--- config.mk ---
export PLATFORM = asap7
export DESIGN_NAME = booth_r4_seq_mult
export DESIGN_NICKNAME = d
export VERILOG_FILES = /design/src/rtl/booth_pkg.sv /design/src/rtl/booth_r4_enc.sv /design/src/rtl/booth_r4_seq_mult.sv
export SDC_FILE = /design/constraint.sdc
export NUM_CORES = 1
export LEC_CHECK = 0
export BUFFER_PORTS_ARGS = -buffer_cell BUFx2_ASAP7_75t_R
export CORE_MARGIN = 1.2
export CORE_UTILIZATION = 30
export CORNER = WC
export CTS_CLUSTER_DIAMETER = 8
export CTS_CLUSTER_SIZE = 40
export DETAILED_ROUTE_END_ITERATION = 16
export SLEW_MARGIN = 10
export SYNTH_ARGS = -nofsm -noshare
export SYNTH_HDL_FRONTEND = slang
export SYNTH_SLANG_ARGS = --single-unit
--- constraint.sdc ---
# times in ps, capacitances in fF
create_clock -name clk -period 1090 [get_ports clk]
set_clock_uncertainty 5 [all_clocks]
set_input_delay 109 -clock clk [delete_from_list [all_inputs] [get_ports clk]]
set_output_delay 109 -clock clk [all_outputs]
set_load 3 [all_outputs]
--- src/rtl/booth_pkg.sv ---
// Shared definitions for the radix-4 Booth sequential multiplier.
//  - DEFAULT_WIDTH : default operand width
//  - state_t       : controller states (IDLE / RUN / DONE)
//  - sel_t         : partial-product magnitude select (ZERO / ONE / TWO)
package booth_pkg;

  localparam int DEFAULT_WIDTH = 8;

  typedef enum logic [1:0] {
    ST_IDLE = 2'd0,
    ST_RUN  = 2'd1,
    ST_DONE = 2'd2
  } state_t;

  typedef enum logic [1:0] {
    SEL_ZERO = 2'd0,
    SEL_ONE  = 2'd1,
    SEL_TWO  = 2'd2
  } sel_t;

endpackage

--- src/rtl/booth_r4_enc.sv ---
// Radix-4 Booth digit encoder (purely combinational).
// Ports:
//  window  in  3  multiplier bits {y[2i+1], y[2i], y[2i-1]}
//  neg     out 1  digit is negative
//  sel_2x  out 1  digit magnitude is 2
//  zero    out 1  digit is zero
module booth_r4_enc
  import booth_pkg::*;
(
  input  logic [2:0] window,
  output logic       neg,
  output logic       sel_2x,
  output logic       zero
);

  sel_t sel_s;
  logic neg_s;

  // Map the 3-bit window to the digit d = -2*w[2] + w[1] + w[0].
  always_comb begin
    sel_s = SEL_ZERO;
    neg_s = 1'b0;
    case (window)
      3'b000: begin sel_s = SEL_ZERO; neg_s = 1'b0; end
      3'b001: begin sel_s = SEL_ONE;  neg_s = 1'b0; end
      3'b010: begin sel_s = SEL_ONE;  neg_s = 1'b0; end
      3'b011: begin sel_s = SEL_TWO;  neg_s = 1'b0; end
      3'b100: begin sel_s = SEL_TWO;  neg_s = 1'b1; end
      3'b101: begin sel_s = SEL_ONE;  neg_s = 1'b1; end
      3'b110: begin sel_s = SEL_ONE;  neg_s = 1'b1; end
      // 3'b111 is d = 0; treat as a plain zero (no negation needed).
      default: begin sel_s = SEL_ZERO; neg_s = 1'b0; end
    endcase
  end

  assign neg    = neg_s;
  assign sel_2x = (sel_s == SEL_TWO);
  assign zero   = (sel_s == SEL_ZERO);

endmodule

--- src/rtl/booth_r4_seq_mult.sv ---
// Sequential radix-4 Booth multiplier: one signed operand pair in, one signed
// product out, two multiplier bits retired per RUN cycle.
// Ports:
//  clk           in  1        rising-edge clock
//  rst           in  1        synchronous active-high reset
//  in_valid      in  1        operand pair valid
//  in_ready      out 1        accepting operands (controller idle)
//  multiplicand  in  WIDTH    signed x
//  multiplier    in  WIDTH    signed y
//  out_valid     out 1        product valid, held until out_ready
//  out_ready     in  1        downstream accepts product
//  product       out 2*WIDTH  signed x*y, registered
module booth_r4_seq_mult
  import booth_pkg::*;
#(
  parameter int WIDTH = DEFAULT_WIDTH
) (
  input  logic                 clk,
  input  logic                 rst,
  input  logic                 in_valid,
  output logic                 in_ready,
  input  logic [WIDTH-1:0]     multiplicand,
  input  logic [WIDTH-1:0]     multiplier,
  output logic                 out_valid,
  input  logic                 out_ready,
  output logic [2*WIDTH-1:0]   product
);

  localparam int PW    = 2 * WIDTH;
  localparam int CNT_W = (WIDTH / 2 > 1) ? $clog2(WIDTH / 2) : 1;
  localparam logic [CNT_W-1:0] LAST_DIGIT = CNT_W'(WIDTH / 2 - 1);
  localparam logic [PW-1:0]    PP_ONE     = {{(PW-1){1'b0}}, 1'b1};

  state_t           state_r;
  logic [WIDTH-1:0] x_r;
  logic [WIDTH-1:0] y_r;      // shifts right two bits per digit
  logic             y_prev_r; // y[2i-1] for the current digit
  logic [CNT_W-1:0] cnt_r;
  logic [PW-1:0]    acc_r;

  logic             neg_s;
  logic             sel_2x_s;
  logic             zero_s;
  logic [WIDTH:0]   pp9_s;
  logic [PW-1:0]    pp_ext_s;
  logic [PW-1:0]    pp_signed_s;
  logic [PW-1:0]    acc_next_s;

  assign in_ready = (state_r == ST_IDLE);

  booth_r4_enc u_enc (
    .window (({y_r[1:0], y_prev_r})),
    .neg    (neg_s),
    .sel_2x (sel_2x_s),
    .zero   (zero_s)
  );

  // Form the signed partial product for the current digit and the next accumulator.
  always_comb begin
    pp9_s = '0;
    if (zero_s) begin
      pp9_s = '0;
    end else if (sel_2x_s) begin
      // 9-bit 2x is exact even for x = -2^(W-1).
      pp9_s = {x_r, 1'b0};
    end else begin
      pp9_s = {x_r[WIDTH-1], x_r};
    end
    pp_ext_s = {{(PW-WIDTH-1){pp9_s[WIDTH]}}, pp9_s};
    if (neg_s) begin
      pp_signed_s = ~pp_ext_s + PP_ONE;
    end else begin
      pp_signed_s = pp_ext_s;
    end
    acc_next_s = acc_r + (pp_signed_s << {cnt_r, 1'b0});
  end

  // Controller, operand registers, accumulator and registered outputs.
  always_ff @(posedge clk) begin
    if (rst) begin
      state_r   <= ST_IDLE;
      x_r       <= '0;
      y_r       <= '0;
      y_prev_r  <= 1'b0;
      cnt_r     <= '0;
      acc_r     <= '0;
      product   <= '0;
      out_valid <= 1'b0;
    end else begin
      case (state_r)
        ST_IDLE: begin
          if (in_valid) begin
            x_r      <= multiplicand;
            y_r      <= multiplier;
            y_prev_r <= 1'b0;
            cnt_r    <= '0;
            acc_r    <= '0;
            state_r  <= ST_RUN;
          end else begin
            state_r  <= ST_IDLE;
          end
        end
        ST_RUN: begin
          acc_r    <= acc_next_s;
          y_r      <= y_r >> 2;
          y_prev_r <= y_r[1];
          cnt_r    <= cnt_r + {{(CNT_W-1){1'b0}}, 1'b1};
          if (cnt_r == LAST_DIGIT) begin
            product   <= acc_next_s;
            out_valid <= 1'b1;
            state_r   <= ST_DONE;
          end else begin
            state_r   <= ST_RUN;
          end
        end
        ST_DONE: begin
          if (out_ready) begin
            out_valid <= 1'b0;
            state_r   <= ST_IDLE;
          end else begin
            state_r   <= ST_DONE;
          end
        end
        default: begin
          out_valid <= 1'b0;
          state_r   <= ST_IDLE;
        end
      endcase
    end
  end

endmodule
==> run summary, run 1 <==
Hold WC Path Type - in2reg
peak fanout along the critical path - 21
Die W - 17.34 microns
Final Critical Period - 900.5 ps
Rel. slew slack - 29.77%
core region area - 216.5 sq um
Placer Congestion - 0.5791
CTS tree - done
TritonCTS Buffers - 5
CP Capture Type - flip-flop
vias in the first global route - 4587
crit share post-route - 82.62%
Reg2Reg Setup Slack - 189 ps
final core occ - 32.39%
largest net degree at the start of global routing - 45
Synth Net Count - 577
CP cell instances - BUFx2 > AND3x1 > AOI21x1 > OA31x2 > OR4x1 > AO211x2 > AOI221x1 > XOR2x2 > AND2x2 > OA211x2 > OAI21x1 > AND4x1 > OA31x2
PD cells - 1825 mW/mm^2
Final HPWL DP - 1.054 mm
CTS-repair resized insts - 0
P&R area growth vs syn - 4.679%
final setup fails - 0
initial DRC count - 148
Crit path max-delay family - compound AO/OA/AOI/OAI gates
Post-route DRC - 0
Synthesis Warnings - 1
sequential-to-total area share from yosys stat - 23.50%
GRT Max-Usage Layer - M2
CP required - 1156 ps
gr usage total - 5.581%
commonest non-fill, non-tap cell in the layout - DFFHQNx1
post-synthesis instance area - 67.00 sq um
gr ovfl total - 0
Die H - 17.34 microns
Max Fclk - 1110 MHz
antenna cells - 0
final-report hold violation count - 0
row count - 54
fin. max-slew vios - 0
CP Buf/Inv Count - 1
Worst EP arrival - 967 ps
clock slew at reported path FFs - 46 ps
Crit Path Category - reg2reg
CP most frequent cell - OA31x2
initial core utilization - 30.94%
Synth Register Bits - 54
PortBufs - 37
clk buf depth - 2
CTS H-Tree Depth - 2
Setup Buffers After CTS - 0
Critical Path End - acc_r[15]
ratio of cells with drive above 1 in the final layout - 40.22%
status - completed
Slew @ Worst Pin - 224.7 ps
LEAKAGE - 859.5 nW
RSZ-0062 raised after global routing - no
most frequent cells in the layout - DFFHQNx1 (54), INVx1 (49), AND2x2 (41), NAND2x1 (41), BUFx2 (39)
drt total wl - 1.399 mm
Worst path depth - 13
Gate Count Post-Synth - 555
vias per cell - 7.500
DR pass1 iterations - 4
post-route antenna net violation count - 0
Max stage delay on crit path - 132 ps
Mapped Avg Cell Area - 0.1207 sq um
Startpoint Class - flip-flop
routing usage on M3 - 11.02%
Critical path origin - y_prev_r
hold buffer count at cts - 0
Sink Count - 54
die area - 300.8 sq um
setup tns final - 0 ps
Slowest-stage cell, CP - DFFHQNx1
WL/cell - 2.120 microns
first-pass GRT wire length - 2.249 mm
maximum vdd drop - 497.8 uV
r2r endpoint - acc_r[15]
vias - 4950
post-synth cell types - 40
Worst-Skew Late Latency - 90 ps
grt M2 use - 13.71%
root buf cell - BUFx4
Post-layout nets - 573
global routing usage on M4 - 1.500%
maxcap violations - 0
worst flop-to-flop path startpoint - y_prev_r
IO Count - 38
Register-to-Register Path Depth - 13
[stage by stage]
step,hold WS (ps),setup slack (ps),area (sq um),total power [mW],std cells
floorplan,75.99,301.5,67.00,0.1006,555
global placement,78.62,215.3,68.80,0.1046,648
detailed placement,78.61,194.1,68.80,0.1052,648
CTS,54.86,190.7,69.58,0.1280,656
global route,52.08,164.6,70.13,0.1322,660
finish,57.28,189.5,70.13,0.1280,660
[worst register-to-register path: cells and delay by family (launching register included)]
kind	cells	stage delay, ps
AND/OR/NAND/NOR	4	231
AO/OA/AOI/OAI	7	359
flip-flops	1	132
XOR/XNOR	1	59
buffers and inverters	1	98
[worst min-delay path by stage]
stage	from	end	cells after the start
after detailed placement	y_r[4]	y_r[4]	1
after floorplan	y_r[2]	y_r[2]	1
final	multiplicand[3]	x_r[3]	2
after CTS	multiplicand[3]	x_r[3]	2
after global routing	multiplicand[3]	x_r[3]	2
after global placement	y_r[3]	y_r[3]	1
[state kept, by name (all words and copies together), names as in the netlist]
signal	cells
product	16
x_r	8
y_r	8
y_prev_r	1
cnt_r	2
state_r	2
out_valid	1
acc_r	16
[logic make-up after synthesis]
| logic type | count (synthesis) | share of synthesized area (%) |
|---|---|---|
| compound gates | 174 | 32.56 |
| xor+xnor | 31 | 7.508 |
| fa+ha+maj | 7 | 1.589 |
| buf+inv | 104 | 9.532 |
| flops | 54 | 23.50 |
| simple gates | 185 | 25.31 |
[routing by layer]
metal / vias up / routed length (microns)
M1: 1947 / -
M2: 2739 / 600
M3: 245 / 669
M4: 19 / 111
M5: 0 / 16
M6: 0 / 0
M7: - / 0
[Yosys cell counts]
library cell  count  area share, %
DFFHQNx1         54             24
INVx1            50            3.3
BUFx2            44            4.8
AND2x2           41            5.4
NAND2x1          41            5.4
OA211x2          34            5.9
AO21x1           33            4.3
OA21x2           32            4.9
XNOR2x2          23            5.5
OR3x1            22            2.9
AND3x1           20            2.6
NOR2x1           19            2.5
OR2x2            18            2.4
AO32x1           17            3.0
AO221x1           9            2.0
AOI211x1          9            2.4
AND4x1            8            1.2
AOI221x1          7            2.1
BUFx3             7           0.91
OA31x2            6            2.0
OAI21x1           6            1.0
AOI21x1           5           0.87
MAJx2             5           0.98
OR4x1             5           0.76
AND5x1            4           0.70
AO211x2           4            1.4
OAI22x1           4           0.87
XOR2x2            4           0.96
AOI22x1           3           0.65
NAND3x1           3           0.72
NOR3x1            3           0.72
XNOR2x1           3           0.78
AO222x2           2           0.52
AO22x1            2           0.39
BUFx4f            2           0.35
FAx1              2           0.61
AO31x2            1           0.35
BUFx6f            1           0.22
OR5x1             1           0.17
XOR2x1            1           0.26
[where the power goes]
part           internal, mW  switching (mW)  total [mW]
combinational        0.0245          0.0260      0.0512
clock               0.00848          0.0158      0.0243
sequential           0.0491         0.00332      0.0525
total                0.0820          0.0451       0.128
[final cells by class]
type	count	area, sq um
Tap cell	108	3.149
Fill cell	993	146.4
Clock inverter	2	0.1458
Clock buffer	6	0.6269
Inverter	50	2.202
Sequential cell	54	15.75
Multi-Input combinational cell	397	44.86
Timing Repair Buffer	43	3.397
(Power assumes the default switching activity.)
==> inputs of run 2 (changes only) <==
- clock period: 1090 -> 840 ps (I/O delays scaled with it)
==> run summary, run 2 (synthesized netlist as in run 1, its figures left out) <==
ratio of cells with drive above 1 in the final layout - 41.07%
Setup Buffers After CTS - 0
core region area - 216.5 sq um
setup tns final - 0 ps
WL/cell - 2.045 microns
P&R area growth vs syn - 5.637%
CP required - 906 ps
largest net degree at the start of global routing - 45
RSZ-0062 raised after global routing - no
Rel. slew slack - 15.56%
peak fanout along the critical path - 26
Placer Congestion - 0.5504
CTS tree - done
root buf cell - BUFx4
hold buffer count at cts - 0
IO Count - 38
CP Capture Type - flip-flop
Crit path max-delay family - compound AO/OA/AOI/OAI gates
Slew @ Worst Pin - 270.2 ps
TritonCTS Buffers - 5
maxcap violations - 0
CP cell instances - BUFx6f > OR2x2 > OA211x2 > OR3x1 > NAND2x1 > XNOR2x2 > AO222x2 > OA31x2 > OA31x2 > OA211x2 > OAI21x1 > AND4x1 > OA31x2
status - completed
vias in the first global route - 4548
PD cells - 2392 mW/mm^2
gr ovfl total - 0
most frequent cells in the layout - DFFHQNx1 (54), INVx1 (49), BUFx2 (47)
initial DRC count - 75
gr usage total - 5.494%
routed wl M3 - 657 microns
maximum vdd drop - 659.1 uV
Post-layout nets - 581
first-pass GRT wire length - 2.195 mm
dpl ws - 33.75 ps
Max Fclk - 1228 MHz
Max stage delay on crit path - 112 ps
setup ws final - 25.61 ps
clk buf depth - 2
commonest non-fill, non-tap cell in the layout - DFFHQNx1
Post-route DRC - 0
Final Critical Period - 814.4 ps
Die W - 17.34 microns
row count - 54
Sink Count - 54
PortBufs - 37
crit share post-route - 96.95%
initial core utilization - 30.94%
CP most frequent cell - OA31x2
biggest regs - acc_r x16, product x16
clock slew at reported path FFs - 46 ps
vias per cell - 7.311
Hold WC Path Type - in2reg
Worst-Skew Late Latency - 90 ps
final core occ - 32.69%
Startpoint Class - flip-flop
Die H - 17.34 microns
post-route antenna net violation count - 0
Slowest-stage cell, CP - DFFHQNx1
CTS-repair resized insts - 0
DR pass1 iterations - 4
LEAKAGE - 868.5 nW
antenna cells - 0
drt total wl - 1.366 mm
die area - 300.8 sq um
CP Buf/Inv Count - 1
final setup fails - 0
Crit Path Category - reg2reg
vias - 4884
Worst EP arrival - 880 ps
top sig layer - M5
M2 WL - 575 microns
final-report hold violation count - 0
CTS H-Tree Depth - 2
fin. max-slew vios - 0
M4 wire len - 118 microns
Final HPWL DP - 1.061 mm
-- run 2: path summary, 6_finish.rpt --
kind,from,endpoint,slack [ps],cells past startpoint
max,y_prev_r,acc_r[15],26,13
min reg2reg,y_r[5],y_r[5],80,1
min,multiplicand[5],x_r[5],32,2
max reg2reg,y_prev_r,acc_r[15],26,13
-- run 2: cell type report --
class                   count  area, sq um
multi-input cells         397        44.86
flip-flops and latches     54        15.75
well taps                 108        3.149
clock buffers               8       0.9040
repair buffers             51        3.907
inverters                  50        2.202
fillers                  1016        145.7
-- run 2: layer usage --
| metal | track usage [%] | vias to the layer above |
|---|---|---|
| M2 | 12.86 | 2668 |
| M4 | 2.082 | 21 |
| M7 | 0 | - |
| M3 | 11.02 | 235 |
| M6 | 0 | 0 |
| M1 | - | 1960 |
| M5 | 0.6563 | 0 |
-- run 2: worst register-to-register path, stage delays in order (launching register included) --
cell and delay, ps:
DFFHQNx1 112, BUFx6f 58, OR2x2 47, OA211x2 53, OR3x1 53, NAND2x1 26
XNOR2x2 67, AO222x2 76, OA31x2 43, OA31x2 39, OA211x2 60, OAI21x1 53
AND4x1 62, OA31x2 44
-- run 2: report_power, final --
group | internal (mW) | switching (mW)
clock | 0.0150 | 0.0194
sequential | 0.0637 | 0.00301
combinational | 0.0325 | 0.0350
-- run 2: per-stage QoR --
step	instance area (sq um)	instances	total power [mW]	hold slack [ps]
5_1_grt	70.77	668	0.1753	25.64
3_5_place_dp	69.87	660	0.1374	79.14
4_1_cts	70.77	668	0.1699	30.04
6_report	70.77	668	0.1693	31.76
3_3_place_gp	69.87	660	0.1367	78.69
2_1_floorplan	67.00	555	0.1303	75.99
==> inputs of run 3 (changes only) <==
- CORE_ASPECT_RATIO: unset -> 1.25
- RECOVER_POWER: unset -> 25
==> run summary, run 3 (synthesized netlist as in run 1, its figures left out) <==
Sink Count - 54
Hold WC Path Type - in2reg
row count - 61
status - completed
WL/cell - 2.031 microns
PortBufs - 37
RSZ-0062 raised after global routing - no
DR pass1 iterations - 4
CP required - 904 ps
final-report hold violation count - 0
post-placement cell area - 70.30 sq um
core region area - 218.8 sq um
PD cells - 2372 mW/mm^2
final core occ - 32.65%
total power - 169.4 uW
Worst EP arrival - 877 ps
vias per cell - 7.200
Die H - 19.11 microns
Storage cell area - 15.76 sq um
WHS Path Cells - 2
maximum vdd drop - 638.8 uV
peak fanout along the critical path - 9
fin. max-slew vios - 0
Startpoint Class - flip-flop
CTS tree - done
clock slew at reported path FFs - 47 ps
Final HPWL DP - 1.083 mm
LEAKAGE - 870.3 nW
root buf cell - BUFx4
Slew @ Worst Pin - 223.7 ps
footprint of the multi-input gates - 44.86 sq um
Max Fclk - 1231 MHz
first-pass GRT wire length - 2.215 mm
drt total wl - 1.393 mm
most frequent cells in the layout - DFFHQNx1 (53), BUFx2 (53), INVx1 (49)
Post-layout nets - 585
crit share post-route - 96.73%
clk buf depth - 2
CTS H-Tree Depth - 2
Crit Path Category - reg2reg
ratio of cells with drive above 1 in the final layout - 41.67%
hold buffer count at cts - 0
r2r endpoint - acc_r[15]
largest net degree at the start of global routing - 45
antenna cells - 0
Fill cells - 1025
setup tns final - 0 ps
CP Capture Type - flip-flop
Setup Buffers After CTS - 0
vias in the first global route - 4564
Final Critical Period - 812.6 ps
IO Count - 38
vias - 4939
hold worst-path end - x_r[2]
setup ws final - 27.44 ps
Placer Congestion - 0.5511
post-route antenna net violation count - 0
Register-to-Register Path Depth - 13
initial DRC count - 108
dpl ws - 31.85 ps
fin area - 71.44 sq um
CTS-repair resized insts - 0
P&R area growth vs syn - 6.638%
Die W - 15.77 microns
maxcap violations - 0
biggest regs - acc_r x16, product x16
Reg2Reg Setup Slack - 27 ps
gr ovfl total - 0
TritonCTS Buffers - 5
worst flop-to-flop path startpoint - y_r[1]
die area - 301.3 sq um
min-delay src - multiplicand[2]
Worst-Skew Late Latency - 90 ps
Post-route DRC - 0
initial core utilization - 30.62%
gr usage total - 5.585%
final setup fails - 0
Rel. slew slack - 30.08%
-- run 3: changes by cell type in the layout (fill, tap and decap cells not counted) --
| cell | delta |
|---|---|
| BUFx4f | +1 |
| DFFHQNx2 | +1 |
| INVx5 | +1 |
| DFFHQNx1 | -1 |
| BUFx6f | -1 |
| BUFx3 | -3 |
| BUFx2 | +6 |
-- run 3: metrics by stage --
stage                     hold slack [ps]  instances
after floorplan                     75.99        555
after global placement              78.59        676
after detailed placement            79.28        676
after CTS                           27.64        684
after global routing                24.74        686
final                               30.87        686
-- run 3: cell type report --
type	instances	share of cell area, %
Sequential cell	54	22.06
Clock inverter	1	0.1429
Multi-Input combinational cell	397	62.80
Clock buffer	7	1.102
Tap cell	122	4.980
Inverter	50	3.082
Timing Repair Buffer	55	5.837
-- run 3: layer usage --
layer	vias up	GRT usage, %	wire (microns)
M4	26	1.274	98
M2	2741	12.29	534
M1	1967	-	-
M7	-	0	0
M3	205	11.86	724
M5	0	1.576	36
M6	0	0	0
-- run 3: worst max path at each step --
stage	start	end	depth (start not counted)	slack (ps)
2_1_floorplan	y_prev_r	acc_r[10]	16	51
3_3_place_gp	x_r[1]	acc_r[10]	14	42
3_5_place_dp	x_r[1]	acc_r[10]	14	32
4_1_cts	x_r[1]	acc_r[10]	14	26
5_1_grt	y_r[0]	acc_r[15]	14	4
6_report	y_r[1]	acc_r[15]	13	27
-- run 3: power by group --
group | switching [mW] | total, mW | internal, mW | leakage [nW]
combinational | 0.0347 | 0.0679 | 0.0326 | 713
sequential | 0.00340 | 0.0672 | 0.0637 | 142
clock | 0.0203 | 0.0343 | 0.0139 | 15.2
-- run 3: critical path, cell delays in order (launching register included) --
cell and delay, ps:
DFFHQNx1 130, INVx1 33, BUFx2 53, OR3x1 54, AOI221x1 36, AO211x2 49
XNOR2x2 66, AOI221x1 49, XOR2x2 58, AND2x2 33, OA211x2 63, OAI21x1 53
AND4x1 62, OA31x2 44
